$ cat config.mk
export PLATFORM = ihp-sg13g2
export DESIGN_NAME = spy_chain_sequencer_flat
export DESIGN_NICKNAME = d
export VERILOG_FILES = /design/src/rtl/spy_chain_sequencer_if.sv /design/src/rtl/spy_chain_sequencer.sv /design/src/flat_wrapper.sv
export SDC_FILE = /design/constraint.sdc
export NUM_CORES = 1
export LEC_CHECK = 0
export BUFFER_PORTS_ARGS = -buffer_cell sg13g2_buf_2
export CAP_MARGIN = 20
export CORE_MARGIN = 22
export CORE_UTILIZATION = 50
export CTS_BUF_LIST = sg13g2_buf_8
export DETAILED_ROUTE_END_ITERATION = 6
export HOLD_SLACK_MARGIN = 0.02
export MAX_ROUTING_LAYER = Metal4
export PLACE_DENSITY = 0.71
export SKIP_LAST_GASP = 1
export SYNTH_ARGS = -nofsm -noshare
export SYNTH_HDL_FRONTEND = slang
export SYNTH_SLANG_ARGS = --single-unit
$ cat constraint.sdc
create_clock -name clk -period 2.45 [get_ports clk]
set_input_delay 0.1225 -clock clk [delete_from_list [all_inputs] [get_ports clk]]
set_output_delay 0.1225 -clock clk [all_outputs]
set_load 0.01 [all_outputs]
$ cat src/rtl/spy_chain_sequencer_if.sv
// Bundle between the spy-chain sequencer, its readout logic and the delay chain.
// The slave side is the sequencer; the master side starts runs and returns the chain output.
interface spy_chain_sequencer_if #(
  parameter int unsigned CNT_W       = 8,
  parameter int unsigned TRIALS_LOG2 = 4
);
  logic                         start;
  logic                         busy;
  logic                         done;
  logic                         timeout_err;
  logic [CNT_W+TRIALS_LOG2-1:0] lat_sum;
  logic [CNT_W-1:0]             lat_min;
  logic [CNT_W-1:0]             lat_max;
  logic                         path_input;
  logic                         path_result;

  modport master (
    output start, path_result,
    input  busy, done, timeout_err, lat_sum, lat_min, lat_max, path_input
  );

  modport slave (
    input  start, path_result,
    output busy, done, timeout_err, lat_sum, lat_min, lat_max, path_input
  );
endinterface

$ cat src/rtl/spy_chain_sequencer.sv
// Launches alternating edges into a spy delay chain and measures, in clock cycles, how long each
// edge takes to reappear at the synchronized chain output; keeps sum/min/max over a run.
module spy_chain_sequencer #(
  parameter int unsigned CNT_W       = 8,
  parameter int unsigned TRIALS_LOG2 = 4,
  parameter int unsigned SETTLE      = 4,
  parameter int unsigned TIMEOUT     = 200,
  parameter int unsigned INVERT      = 0
) (
  input logic                  clk,
  input logic                  rst,
  spy_chain_sequencer_if.slave bus
);

  localparam int unsigned SUM_W = CNT_W + TRIALS_LOG2;
  localparam int unsigned SET_W = (SETTLE > 1) ? $clog2(SETTLE) : 1;

  localparam logic [SET_W-1:0]     settleLast = SET_W'(SETTLE - 1);
  localparam logic [CNT_W-1:0]     timeoutVal = CNT_W'(TIMEOUT);
  localparam logic [TRIALS_LOG2:0] numTrials  = {1'b1, {TRIALS_LOG2{1'b0}}};
  localparam logic                 invBit     = (INVERT != 0);

  typedef enum logic [2:0] {StIdle, StSettle, StMeasure, StAccum, StDone} stateE;

  stateE                stateQ;
  logic                 s1, s2;
  logic [SET_W-1:0]     settleCnt;
  logic [CNT_W-1:0]     cnt;
  logic [CNT_W-1:0]     lat;
  logic [TRIALS_LOG2:0] trial;

  logic                 busyQ;
  logic                 doneQ;
  logic                 timeoutErrQ;
  logic [SUM_W-1:0]     latSumQ;
  logic [CNT_W-1:0]     latMinQ;
  logic [CNT_W-1:0]     latMaxQ;
  logic                 pathInputQ;

  logic [CNT_W-1:0]     cntInc;
  logic [TRIALS_LOG2:0] trialInc;
  logic [SUM_W-1:0]     latExt;
  logic                 expected;

  assign cntInc   = cnt + CNT_W'(1);
  assign trialInc = trial + (TRIALS_LOG2 + 1)'(1);
  assign latExt   = {{TRIALS_LOG2{1'b0}}, lat};
  assign expected = pathInputQ ^ invBit;

  assign bus.busy        = busyQ;
  assign bus.done        = doneQ;
  assign bus.timeout_err = timeoutErrQ;
  assign bus.lat_sum     = latSumQ;
  assign bus.lat_min     = latMinQ;
  assign bus.lat_max     = latMaxQ;
  assign bus.path_input  = pathInputQ;

  // path_result is asynchronous to clk; only s2 is ever looked at.
  always_ff @(posedge clk or posedge rst) begin
    if (rst) begin
      s1 <= 1'b0;
      s2 <= 1'b0;
    end else begin
      s1 <= bus.path_result;
      s2 <= s1;
    end
  end

  always_ff @(posedge clk or posedge rst) begin
    if (rst) begin
      stateQ      <= StIdle;
      settleCnt   <= '0;
      cnt         <= '0;
      lat         <= '0;
      trial       <= '0;
      busyQ       <= 1'b0;
      doneQ       <= 1'b0;
      timeoutErrQ <= 1'b0;
      latSumQ     <= '0;
      latMinQ     <= '1;
      latMaxQ     <= '0;
      pathInputQ  <= 1'b0;
    end else begin
      case (stateQ)
        StIdle: begin
          if (bus.start) begin
            busyQ       <= 1'b1;
            timeoutErrQ <= 1'b0;
            latSumQ     <= '0;
            latMinQ     <= '1;
            latMaxQ     <= '0;
            trial       <= '0;
            settleCnt   <= '0;
            stateQ      <= StSettle;
          end
        end
        StSettle: begin
          if (settleCnt == settleLast) begin
            pathInputQ <= ~pathInputQ;
            cnt        <= '0;
            stateQ     <= StMeasure;
          end else begin
            settleCnt <= settleCnt + SET_W'(1);
          end
        end
        StMeasure: begin
          if (s2 == expected) begin
            lat    <= cntInc;
            stateQ <= StAccum;
          end else if (cntInc == timeoutVal) begin
            // Abort leaves the partial accumulators visible to the readout.
            timeoutErrQ <= 1'b1;
            busyQ       <= 1'b0;
            doneQ       <= 1'b1;
            stateQ      <= StDone;
          end else begin
            cnt <= cntInc;
          end
        end
        StAccum: begin
          latSumQ   <= latSumQ + latExt;
          trial     <= trialInc;
          settleCnt <= '0;
          if (lat < latMinQ) latMinQ <= lat;
          if (lat > latMaxQ) latMaxQ <= lat;
          if (trialInc == numTrials) begin
            busyQ  <= 1'b0;
            doneQ  <= 1'b1;
            stateQ <= StDone;
          end else begin
            stateQ <= StSettle;
          end
        end
        StDone: begin
          doneQ  <= 1'b0;
          stateQ <= StIdle;
        end
        default: stateQ <= StIdle;
      endcase
    end
  end

endmodule

$ cat src/flat_wrapper.sv
// flat-port wrapper written by rule: the top's interface ports become plain ports
module spy_chain_sequencer_flat 
#(
  parameter int unsigned CNT_W       = 8,
  parameter int unsigned TRIALS_LOG2 = 4,
  parameter int unsigned SETTLE      = 4,
  parameter int unsigned TIMEOUT     = 200,
  parameter int unsigned INVERT      = 0
)
  (clk, rst, bus_start, bus_path_result, bus_busy, bus_done, bus_timeout_err, bus_lat_sum, bus_lat_min, bus_lat_max, bus_path_input);
  spy_chain_sequencer_if #(.CNT_W(CNT_W), .TRIALS_LOG2(TRIALS_LOG2)) bus_i ();
  input logic clk;
  input logic rst;
  input wire logic [$bits(bus_i.start)-1:0] bus_start;
  input wire logic [$bits(bus_i.path_result)-1:0] bus_path_result;
  output wire logic [$bits(bus_i.busy)-1:0] bus_busy;
  output wire logic [$bits(bus_i.done)-1:0] bus_done;
  output wire logic [$bits(bus_i.timeout_err)-1:0] bus_timeout_err;
  output wire logic [$bits(bus_i.lat_sum)-1:0] bus_lat_sum;
  output wire logic [$bits(bus_i.lat_min)-1:0] bus_lat_min;
  output wire logic [$bits(bus_i.lat_max)-1:0] bus_lat_max;
  output wire logic [$bits(bus_i.path_input)-1:0] bus_path_input;
  assign bus_i.start = bus_start;
  assign bus_i.path_result = bus_path_result;
  assign bus_busy = bus_i.busy;
  assign bus_done = bus_i.done;
  assign bus_timeout_err = bus_i.timeout_err;
  assign bus_lat_sum = bus_i.lat_sum;
  assign bus_lat_min = bus_i.lat_min;
  assign bus_lat_max = bus_i.lat_max;
  assign bus_path_input = bus_i.path_input;
  spy_chain_sequencer #(.CNT_W(CNT_W), .TRIALS_LOG2(TRIALS_LOG2), .SETTLE(SETTLE), .TIMEOUT(TIMEOUT), .INVERT(INVERT)) u_core (.clk(clk), .rst(rst), .bus(bus_i));
endmodule
# --- Word level (Yosys, flattened, before mapping) ---
# Cells that the tools add are included.
classes:
  add_sub_neg: 4
  multipliers: 0
  div_mod_pow: 0
  order_cmp: 2
  n_eq_ne: 18
  shifts: 0
  muxes: 34
  bitwise_logic: 1
  n_reduce_logical: 18
ops:
  columns: ["op", "count"]
  rows:
  - ["8-bit two-way mux", 7]
  - ["8-bit one-hot mux with 2 select lines", 3]
  - ["12-bit one-hot mux with 2 select lines", 1]
  - ["3-bit two-way mux", 5]
  - ["12-bit by 8-bit adder with 12-bit output", 1]
  - ["12-bit two-way mux", 1]
  - ["3-bit one-hot mux with 4 select lines", 1]
  - ["3-bit AND reduction", 4]
  - ["4-bit AND reduction", 3]
  - ["2-bit by 1-bit inequality test with 1-bit output, second input constant", 5]
  - ["5-bit one-hot mux with 2 select lines", 1]
  - ["3-bit nonzero test", 3]
  - ["8-bit by 1-bit adder with 8-bit output, second input constant", 1]
  - ["8-bit equality test, second input constant", 1]
  - ["8-bit > comparator", 1]
  - ["8-bit < comparator", 1]
  - ["1-bit two-way mux", 8]
  - ["2-bit inequality test, second input constant", 4]
  - ["3-bit by 2-bit equality test with 1-bit output, second input constant", 2]
  - ["1-bit one-hot mux with 3 select lines", 2]
  - ["2-bit one-hot mux with 3 select lines", 1]
  - ["2-bit AND reduction", 3]
  - ["2-bit nonzero test", 3]
  - ["5-bit by 1-bit adder with 5-bit output, second input constant", 1]
  - ["13 further kinds", 14]
word_totals:
  reg_bits: 60
  latchBits: 0
  ramBits: 0
  romBits: 0
  wordCells: 91
  mem_count: 0

# --- Depth between registers and ports, before layout ---
# Gate-level depths: netlist of run 1.
depth:
  word_depth: 5
  depth_mapped: 11

# --- Worst setup path before layout of run 1 ---
# OpenSTA, ideal clock, no wires.
synth_path:
  path_type: "register -> register"
  from: "reg u_core.lat[1]"
  to: "reg u_core.latSumQ[9], in the netlist u_core.bus.lat_sum[9]"
  setup_time_ns: 0.122
  arrival_ns: 1.265
  required_ns: 2.328
  slack_ns: 1.063
  path_stages_with_launch: 10
  path_buffers: 1
  period_less_slack_ns: 1.387
  cell_sequence: "dfrbpq_1 buf_16 nand2_2 a221oi_1 nor4_2 or3_1 a221oi_1 or2_2 and3_1 o21ai_1"
synth_between:
  elab_chain_len: 2
synth_rtl:
  columns: ["item", "line_no", "source"]
  rows:
  - ["from (decl)", "spy_chain_sequencer.sv:29", "logic [CNT_W-1:0] lat;"]
  - ["from (signal assigned)", "spy_chain_sequencer.sv:108", "lat <= cntInc;"]
  - ["12-bit by 8-bit adder with 12-bit output", "spy_chain_sequencer.sv:121", "latSumQ <= latSumQ + latExt;"]
  - ["12-bit one-hot mux with 2 select lines", "spy_chain_sequencer.sv:84", "case (stateQ)"]
  - ["to (signal assigned)", "spy_chain_sequencer.sv:121", null]
  - ["to (decl)", "spy_chain_sequencer.sv:35", "logic [SUM_W-1:0] latSumQ;"]
# No other way between the ends.
# A chain may end at the register's enable or synchronous reset.

# --- Worst setup path after layout of run 1 ---
layout_path:
  from: "reg u_core.lat[2]"
  to: "reg u_core.latMinQ[0], in the netlist u_core.bus.lat_min[0]"
layout_between:
  elab_chain_len: 3
layout_rtl:
  columns: ["item", "line_no", "source"]
  rows:
  - ["8-bit < comparator", "spy_chain_sequencer.sv:124", "if (lat < latMinQ) latMinQ <= lat;"]
  - ["2-bit by 1-bit inequality test with 1-bit output (no line)", null, null]
  - ["3-bit AND reduction (no line)", null, null]
  - ["to (signal assigned)", "spy_chain_sequencer.sv:124", null]
  - ["to (decl)", "spy_chain_sequencer.sv:36", "logic [CNT_W-1:0] latMinQ;"]
# No other way between the ends.

==> reports/metrics.csv, run 1 <==
metric;value;unit
status;complete, but fails checks;
violated checks;max-fanout violations;
CP dominant cell by count;o21ai_1;
Pins Over Slew Limit;0;
CP Class;flop to flop;
first-pass GRT wire length;17830;um
RD Place Congestion;0.5862;
Seq/Total Area, Yosys;47.11;%
Clock Sinks;60;
H-tree levels;4;
postcts setup bufs;0;
CP peak stage delay;310;ps
DR WL Metal3;4809;um
synthesized area;6240;um^2
IR drop worst, VDD;5.308;mV
Detailed Route Iter0 Violations;160;
Setup-failing EPs final;0;
CP max FO;8;
floorplan row count;29;
initial antenna violation count;0;
TritonCTS clock tree;done;
Syn Inst Count;417;
Root Driver;buf_8;
PostCTS Resize Cnt;0;
vias in the first global route;2984;
Max-cap violations;0;
Syn Area/Cell;14.96;um^2
CP Cell Sequence;inv_1 > a221oi_1 > nor4_1 > nor4_2 > o21ai_1 > a21oi_1 > nor2_2 > o21ai_1;
Yosys reg bits;60;
Worst Skew;5.737;ps
starting density of the core;51.11;%
relative slew slack;87.89;%
unrepaired setup endpoints after global routing;false;
DR vias;3071;
Worst Tran Pin Value;303.7;ps
commonest non-fill, non-tap cell in the layout;o21ai_1;
top_reg_cell synth;dfrbpq_1;
Max Fclk;0.6065;GHz
GRT Util Overall;8.938;%
Metal2 Routed Length;5941;um
Port-buffer cells;35;
Mapped Nets;421;
share of layout cells above drive strength 1;13.93;%
die area;24250;um^2
Fin. Hold Viols;0;
max-fanout violation count;1;
Tap Cells;0;
Worst EP arrival;1740;ps
Leak;0.3617;uW
Req. time, crit path;2540;ps
warnings from Yosys;1;
CTS Hold Bufs;1;
top routing layer used;Metal4;
Metal4 WL post-DR;372;um
Antenna Cells;0;
Fin Hold WS;192.0;ps
Final HPWL DP;8507;um
post-route ant nets;0;
Worst-Skew Late Latency;220;ps
CP max stage cell;a221oi_1;
Distinct cells, synth;35;
WL final;11120;um
fin crit share;67.29;%
largest net degree at the start of global routing;17;
Worst-path clk slew;30;ps
clock period minus worst slack;1649;ps
# nets final;483;
DRC violations left;0;
Fin Setup TNS;0;ps
Startpoint Class;flop;
core box area;12210;um^2
DP Cell Count;459;
Via density;6.385;
grt ovf;0;
die span in y;155.7;um
die width;155.7;um
pwr/cell area;534.2;nW/um^2
Longest Clk Path Bufs;2;
Layout Area Growth over Synthesis;12.01;%
CTS buffer count;17;
IO Count;36;
1st-pass router iterations;4;
non-filler cells in the finished layout;481;
wire per inst;23.12;um
HP Class;input pin to async pin;
Crit. End Element;flop;
commonest cells after routing, fill and taps aside;o21ai_1, dfrbpq_1, nand2_1, inv_1, buf_2;
==> cells by family after synthesis <==
| logic type | share of synthesized area, % |
|---|---|
| AND/OR/NAND/NOR | 22.28 |
| AO/OA/AOI/OAI | 21.19 |
| flip-flops | 47.11 |
| buffers and inverters | 6.165 |
| XOR/XNOR | 3.257 |
==> layer usage <==
| layer | global-route usage (%) | vias to the layer above |
|---|---|---|
| Metal2 | 16.23 | 1415 |
| Metal5 | - | - |
| Metal4 | 0 | 0 |
| Metal3 | 10.19 | 69 |
| Metal1 | - | 1587 |
==> cell type report <==
cell class	instances	area [um^2]
fillers	678	5218
flip-flops and latches	60	2939
multi-input cells	304	2916
repair buffers	62	524.4
clock buffers	17	401.0
inverters	34	186.9
clock inverters	4	21.77
==> state kept, by name (all words and copies together), names as in the netlist <==
register / cells
u_core.cnt: 8
u_core.bus.lat_max: 8
u_core.bus.done: 1
u_core.bus.busy: 1
u_core.bus.timeout_err: 1
u_core.s1: 1
u_core.bus.lat_min: 8
u_core.lat: 8
u_core.bus.path_input: 1
u_core.bus.lat_sum: 12
u_core.stateQ: 3
u_core.s2: 1
u_core.trial: 5
u_core.settleCnt: 2
==> worst paths after layout <==
| kind | depth (start not counted) | startpoint | end | slack, ps |
|---|---|---|---|---|
| min reg2reg | 0 | u_core.s1 | u_core.s2 | 190 |
| max in group asynchronous | 5 | rst | u_core.bus.lat_sum[6] | 1590 |
| max | 8 | u_core.lat[2] | u_core.bus.lat_min[0] | 800 |
| max reg2reg | 8 | u_core.lat[2] | u_core.bus.lat_min[0] | 800 |
| min in group clk | 0 | u_core.s1 | u_core.s2 | 190 |
| min | 2 | rst | u_core.bus.path_input | 190 |
==> power breakdown <==
part / switching, uW / internal (uW)
sequential: 188 / 1700
combinational: 626 / 432
clock: 281 / 508
total: 1100 / 2640
==> per-stage QoR <==
| stage | setup slack [ps] | power [uW] | util, % | area, um^2 |
|---|---|---|---|---|
| 3_3_place_gp | 888.6 | 2928 | 53.66 | 6550 |
| 2_1_floorplan | 1063 | 2657 | - | 6240 |
| 5_1_grt | 636.3 | 3953 | 57.25 | 6989 |
| 3_5_place_dp | 822.8 | 2959 | 53.66 | 6550 |
| 6_report | 801.3 | 3734 | 57.25 | 6989 |
| 4_1_cts | 811.2 | 3758 | 57.25 | 6989 |
==> synth_stat cells (2+ instances only) <==
cell	number	area (um^2)
a21o_1	19	241.3
a21oi_1	31	281.2
a221oi_1	6	87.09
a22oi_1	10	108.5
and2_1	9	81.65
and3_1	4	50.80
and3_2	2	25.40
buf_1	14	101.6
buf_2	3	27.22
dfrbpq_1	60	2939
inv_1	33	179.6
nand2_1	39	283.0
nand2_2	2	21.77
nand2b_1	15	136.1
nand3_1	7	63.50
nand4_1	2	21.77
nor2_1	32	232.2
nor2_2	3	32.66
nor2b_1	13	117.9
nor3_1	7	63.50
nor4_1	4	43.55
nor4_2	2	43.55
o21ai_1	65	589.7
or2_1	12	108.9
xnor2_1	10	145.2
xor2_1	4	58.06
==> worst max-delay path: cells and delay by family (launching register included) <==
family | cells | cell delay, ps
flops | 1 | 270
compound gates | 4 | 630
simple gates | 3 | 430
buf+inv | 1 | 170
Power figures use the tool's default switching activity.
==> inputs of run 2 (changes only) <==
--- a/config.mk
+++ b/config.mk
@@ -5,6 +5,7 @@
 export SDC_FILE = /design/constraint.sdc
 export NUM_CORES = 1
 export LEC_CHECK = 0
+export ABC_AREA = 1
 export BUFFER_PORTS_ARGS = -buffer_cell sg13g2_buf_2
 export CAP_MARGIN = 20
 export CORE_MARGIN = 22
==> constraint.sdc (replaced) <==
create_clock -name clk -period 1.6 [get_ports clk]
set_input_delay 0.08 -clock clk [delete_from_list [all_inputs] [get_ports clk]]
set_output_delay 0.08 -clock clk [all_outputs]
set_load 0.01 [all_outputs]
==> run 2 against run 1 <==
Effect of this change: the flow still finishes with violations (max-fanout violations); count of clock-buffer cells in the layout is the same; sequential cell count unchanged; combinational power grew 20%; total power up 37%; core utilization rose by 1.9 points; clock power rose by 53%; cell area shrank 4.0%; critical path type unchanged; largest power group unchanged; highest routed layer unchanged.
==> reports/metrics.csv, run 2 <==
metric;value;unit
status;complete, but fails checks;
violated checks;max-fanout violations;
wire per inst;22.06;um
GRT Util Overall;9.025;%
Synth area leader;dfrbpq_1;
top-count cell post-synth;nand2_1;
Fin. Hold Viols;0;
Worst Tran Pin Value;246.8;ps
cells on worst reg2reg path;12;
HP Class;input pin to flop;
Detailed Route Iter0 Violations;94;
Final HPWL DP;8012;um
most frequent cells after synthesis;nand2_1, dfrbpq_1, inv_1;
H-tree levels;4;
Critical Path End;u_core.cnt[6];
Layout Area Growth over Synthesis;16.59;%
fin crit share;92.53;%
post-layout util;59.19;%
Tap Cells;0;
post-route ant nets;0;
Worst-path clk slew;30;ps
DRC violations left;0;
die width;151.3;um
1st-pass router iterations;4;
commonest cells after routing, fill and taps aside;nand2_1, inv_1, dfrbpq_1, o21ai_1, buf_2;
Synth top area share;51.11;%
Startpoint Class;flop;
Yosys reg bits;60;
Clock Sinks;60;
Worst Skew;2.356;ps
pwr/cell area;763.2;nW/um^2
total power;5118;uW
Max Fclk;0.6755;GHz
floorplan row count;28;
clock period minus worst slack;1480;ps
CP max FO;7;
Largest register FFs;12;
Critical Path Start;u_core.cnt[1];
initial antenna violation count;0;
Syn Area/Cell;14.52;um^2
CTS buffer count;17;
Crit. End Element;flop;
Longest Clk Path Bufs;2;
warnings from Yosys;1;
Root Driver;buf_8;
reg2reg end;u_core.cnt[6];
Via density;5.813;
Seq/Total Area, Yosys;51.11;%
Setup-failing EPs final;0;
synth top area cells;dfrbpq_1, nand2_1, o21ai_1;
DR vias;2761;
final worst setup slack;119.5;ps
grt ovf;0;
synthesized area;5752;um^2
FF-to-FF setup slack;120;ps
share of layout cells above drive strength 1;16.84;%
first-pass GRT wire length;16930;um
vias in the first global route;2761;
RD Place Congestion;0.6071;
# nets final;477;
Fillers;598;
unrepaired setup endpoints after global routing;true;
Worst-Skew Late Latency;220;ps
IR drop worst, VDD;5.331;mV
relative slew slack;90.16;%
starting density of the core;50.77;%
Mapped Nets;400;
CP Class;flop to flop;
die area;22880;um^2
Pins Over Slew Limit;0;
Leak;0.3268;uW
WL final;10480;um
Port-buffer cells;35;
Worst EP arrival;1570;ps
R2R Path Start;u_core.cnt[1];
core box area;11330;um^2
Req. time, crit path;1690;ps
Syn Inst Count;396;
IO Count;36;
max-fanout violation count;1;
setup slack at placement;53.21;ps
TritonCTS clock tree;done;
top_reg_cell synth;dfrbpq_1;
Distinct cells, synth;26;
largest net degree at the start of global routing;17;
Antenna Cells;0;
commonest non-fill, non-tap cell in the layout;nand2_1;
die span in y;151.3;um
Max-cap violations;0;
==> run 2: cell type report <==
| class | instances | area (um^2) | share of cell area, % |
|---|---|---|---|
| clock buffer | 17 | 401.0 | 5.979 |
| multi-input combinational | 267 | 2442 | 36.42 |
| timing repair buffer | 66 | 564.3 | 8.414 |
| sequential | 60 | 2939 | 43.83 |
| inverter | 61 | 337.5 | 5.032 |
| clock inverter | 4 | 21.77 | 0.3247 |
==> run 2: report_power, final <==
group / internal [uW] / switching (uW)
Combinational: 470 / 796
Sequential: 2490 / 152
Clock: 778 / 429
==> run 2: cells by family after synthesis <==
family,count (synthesis),synth area share (%)
buffers and inverters,69,7.161
DFF,60,51.11
and+or+nand+nor,173,24.48
xor gates and xnor gates,15,3.786
AOI/OAI and AO/OA,79,13.47
==> run 2: worst min-delay path by stage <==
| stage | from | endpoint | slack, ps | cells past startpoint |
|---|---|---|---|---|
| after global routing | bus_start | u_core.stateQ[0] | 180 | 5 |
| after global placement | bus_path_result | u_core.s1 | 170 | 1 |
| after detailed placement | bus_path_result | u_core.s1 | 170 | 1 |
| after floorplan | bus_path_result | u_core.s1 | 110 | 0 |
| after CTS | bus_start | u_core.stateQ[1] | 150 | 5 |
| final | bus_start | u_core.stateQ[0] | 180 | 5 |
==> run 2: routing by layer <==
layer   vias to the layer above  wire length [um]  GRT usage (%)
Metal2                     1212              5708          17.19
Metal3                       56              4427          9.567
Metal4                        0               343         0.1391
Metal1                     1493                 -              -
Metal5                        -                 0              -
==> run 2: what timing repair did <==
item | in CTS | in global routing
setup buffers | 0 | 5
hold endpoints to repair | 1 | 0
setup endpoints to repair | 0 | 19
gates resized for setup | 0 | 9
hold buffers | 1 | 0
==> run 2: through the flow <==
stage	instance area, um^2	TNS [ps]	hold WS (ps)	instances
2_1_floorplan	5752	0	112.2	396
3_3_place_gp	6183	0	172.8	448
3_5_place_dp	6183	0	171.5	448
4_1_cts	6623	0	154.3	470
5_1_grt	6706	-6.798	179.8	475
6_report	6706	0	175.1	475
==> run 2: worst max-delay path: stages, from the launching register on <==
cell and delay, ps:
dfrbpq_1 210, nand2_2 80, nor2_2 100, nand2_2 80, nor2_2 90, nand2_2 70
xnor2_1 140, nand3_1 80, nand2_1 90, a21oi_2 120, buf_2 140, nand3_1 90
o21ai_1 60
==> inputs of run 3 (changes only) <==
--- a/config.mk
+++ b/config.mk
@@ -5,7 +5,6 @@
 export SDC_FILE = /design/constraint.sdc
 export NUM_CORES = 1
 export LEC_CHECK = 0
-export ABC_AREA = 1
 export BUFFER_PORTS_ARGS = -buffer_cell sg13g2_buf_2
 export CAP_MARGIN = 20
 export CORE_MARGIN = 22
==> run 3 against run 2 <==
Effect of this change: wire length up 7.4%; register-to-register slack about the same; clock power about the same; sequential power up 9.8%; sequential cell count unchanged; highest routed layer unchanged; the flow still finishes with violations (max-fanout violations); critical path depth down 2; critical endpoint is now u_core.bus.lat_min[6]; total power up 13%; count of clock-buffer cells in the layout unchanged; hold slack worse by 21 ps; core utilization down 1.2 points; global-route usage up 0.36 points; first-iteration DRC count up 53%.
==> reports/metrics.csv, run 3 (synthesized netlist as in run 1, its figures left out) <==
metric;value;unit
Worst-Skew Late Latency;220;ps
FF-to-FF setup slack;120;ps
Largest register FFs;12;
relative slew slack;89.95;%
CTS buffer count;17;
H-tree levels;4;
Port-buffer cells;35;
DP Cell Count;463;
DR vias;3047;
core box area;12210;um^2
WL final;11250;um
CP max stage cell;dfrbpq_1;
CP Cell Sequence;buf_2 > nand2_1 > a221oi_1 > buf_2 > nor4_1 > nor4_2 > nand2_1 > a21oi_1 > nor2_2 > o21ai_1;
Req. time, crit path;1690;ps
Max-cap violations;0;
vias in the first global route;3049;
pwr/cell area;814.3;nW/um^2
Clock Sinks;60;
1st-pass router iterations;4;
Max Fclk;0.6746;GHz
Detailed Route Iter0 Violations;144;
wire per inst;23.01;um
hold path startpoint;bus_start;
DRC violations left;0;
CP max FO;7;
Pins Over Slew Limit;0;
Startpoint Class;flop;
largest net degree at the start of global routing;17;
CP delay by family, top;simple AND/OR/NAND/NOR gates;
violated checks;max-fanout violations;
HP Class;input pin to flop;
worst path buffer plus inverter count;2;
non-filler cells in the finished layout;489;
Crit. End Element;flop;
Fillers;661;
Worst-path clk slew;30;ps
R2R Path Start;u_core.lat[1];
Final HPWL DP;8491;um
total power;5765;uW
commonest cells after routing, fill and taps aside;o21ai_1, dfrbpq_1, buf_2, nand2_1, inv_1;
Antenna Cells;0;
IO Count;36;
TritonCTS clock tree;done;
# nets final;491;
Leak;0.3581;uW
max-fanout violation count;1;
Layout Area Growth over Synthesis;13.46;%
Root Driver;buf_8;
Fin Setup TNS;0;ps
floorplan row count;29;
CP Class;flop to flop;
Setup-failing EPs final;0;
Via density;6.231;
post-route ant nets;0;
Longest Clk Path Bufs;2;
die area;24250;um^2
initial antenna violation count;0;
clock period minus worst slack;1482;ps
die width;155.7;um
Tap Cells;0;
grt ovf;0;
RD Place Congestion;0.5843;
IR drop worst, VDD;25.69;mV
Worst Tran Pin Value;252.0;ps
unrepaired setup endpoints after global routing;false;
Fin. Hold Viols;0;
Worst EP arrival;1570;ps
die span in y;155.7;um
CP peak stage delay;220;ps
share of layout cells above drive strength 1;16.36;%
starting density of the core;51.11;%
commonest non-fill, non-tap cell in the layout;o21ai_1;
fin crit share;92.64;%
first-pass GRT wire length;18600;um
status;complete, but fails checks;
Critical Path Start;u_core.lat[1];
GRT Util Overall;9.388;%
Worst Skew;3.217;ps
[run 3: layer usage]
layer / track usage [%] / up-vias / routed length, um
Metal2: 17.27 / 1397 / 6124
Metal1: - / 1602 / -
Metal5: - / - / 0
Metal4: 0.1721 / 0 / 253
Metal3: 10.41 / 48 / 4872
[run 3: where the power goes]
group	internal (uW)	switching, uW	total (uW)
Combinational	694	953	1650
Sequential	2600	304	2910
Clock	778	433	1210
[run 3: repair_timing]
item	in CTS	in global routing
setup endpoints to repair	0	18
hold endpoints to repair	1	0
gates resized for setup	0	7
hold buffers	1	0
setup buffers	0	4
[run 3: final cells by class]
class                      instances  area [um^2]  area share, %
multi-input combinational        304         2923          41.29
clock buffer                      17        401.0          5.664
clock inverter                     4        21.77         0.3075
sequential                        60         2943          41.57
inverter                          34        188.7          2.665
timing repair buffer              70        602.4          8.508
[run 3: path summary, 6_finish.rpt]
| path | depth (start not counted) | end |
|---|---|---|
| max in group asynchronous | 4 | u_core.bus.lat_sum[2] |
| setup reg to reg | 10 | u_core.bus.lat_min[6] |
| min in group asynchronous | 2 | u_core.bus.lat_sum[9] |
| setup / recovery | 10 | u_core.bus.lat_min[6] |
| hold reg to reg | 0 | u_core.s2 |
| hold / removal | 4 | u_core.bus.busy |
[run 3: worst reg2reg max path: stages (launching register included)]
cell and delay (ps):
dfrbpq_1 220, buf_2 140, nand2_1 60, a221oi_1 130
buf_2 130, nor4_1 60, nor4_2 170, nand2_1 100
a21oi_1 110, nor2_2 110, o21ai_1 110
[run 3: through the flow]
stage	area (um^2)	setup WS (ps)	hold WS [ps]	util (%)
after detailed placement	6586	67.05	172.1	53.95
after CTS	7025	54.66	152.0	57.55
after global placement	6586	63.63	172.5	53.95
final	7080	117.7	154.5	58.00
after floorplan	6240	212.9	112.2	-
after global routing	7080	4.327	178.0	58.00
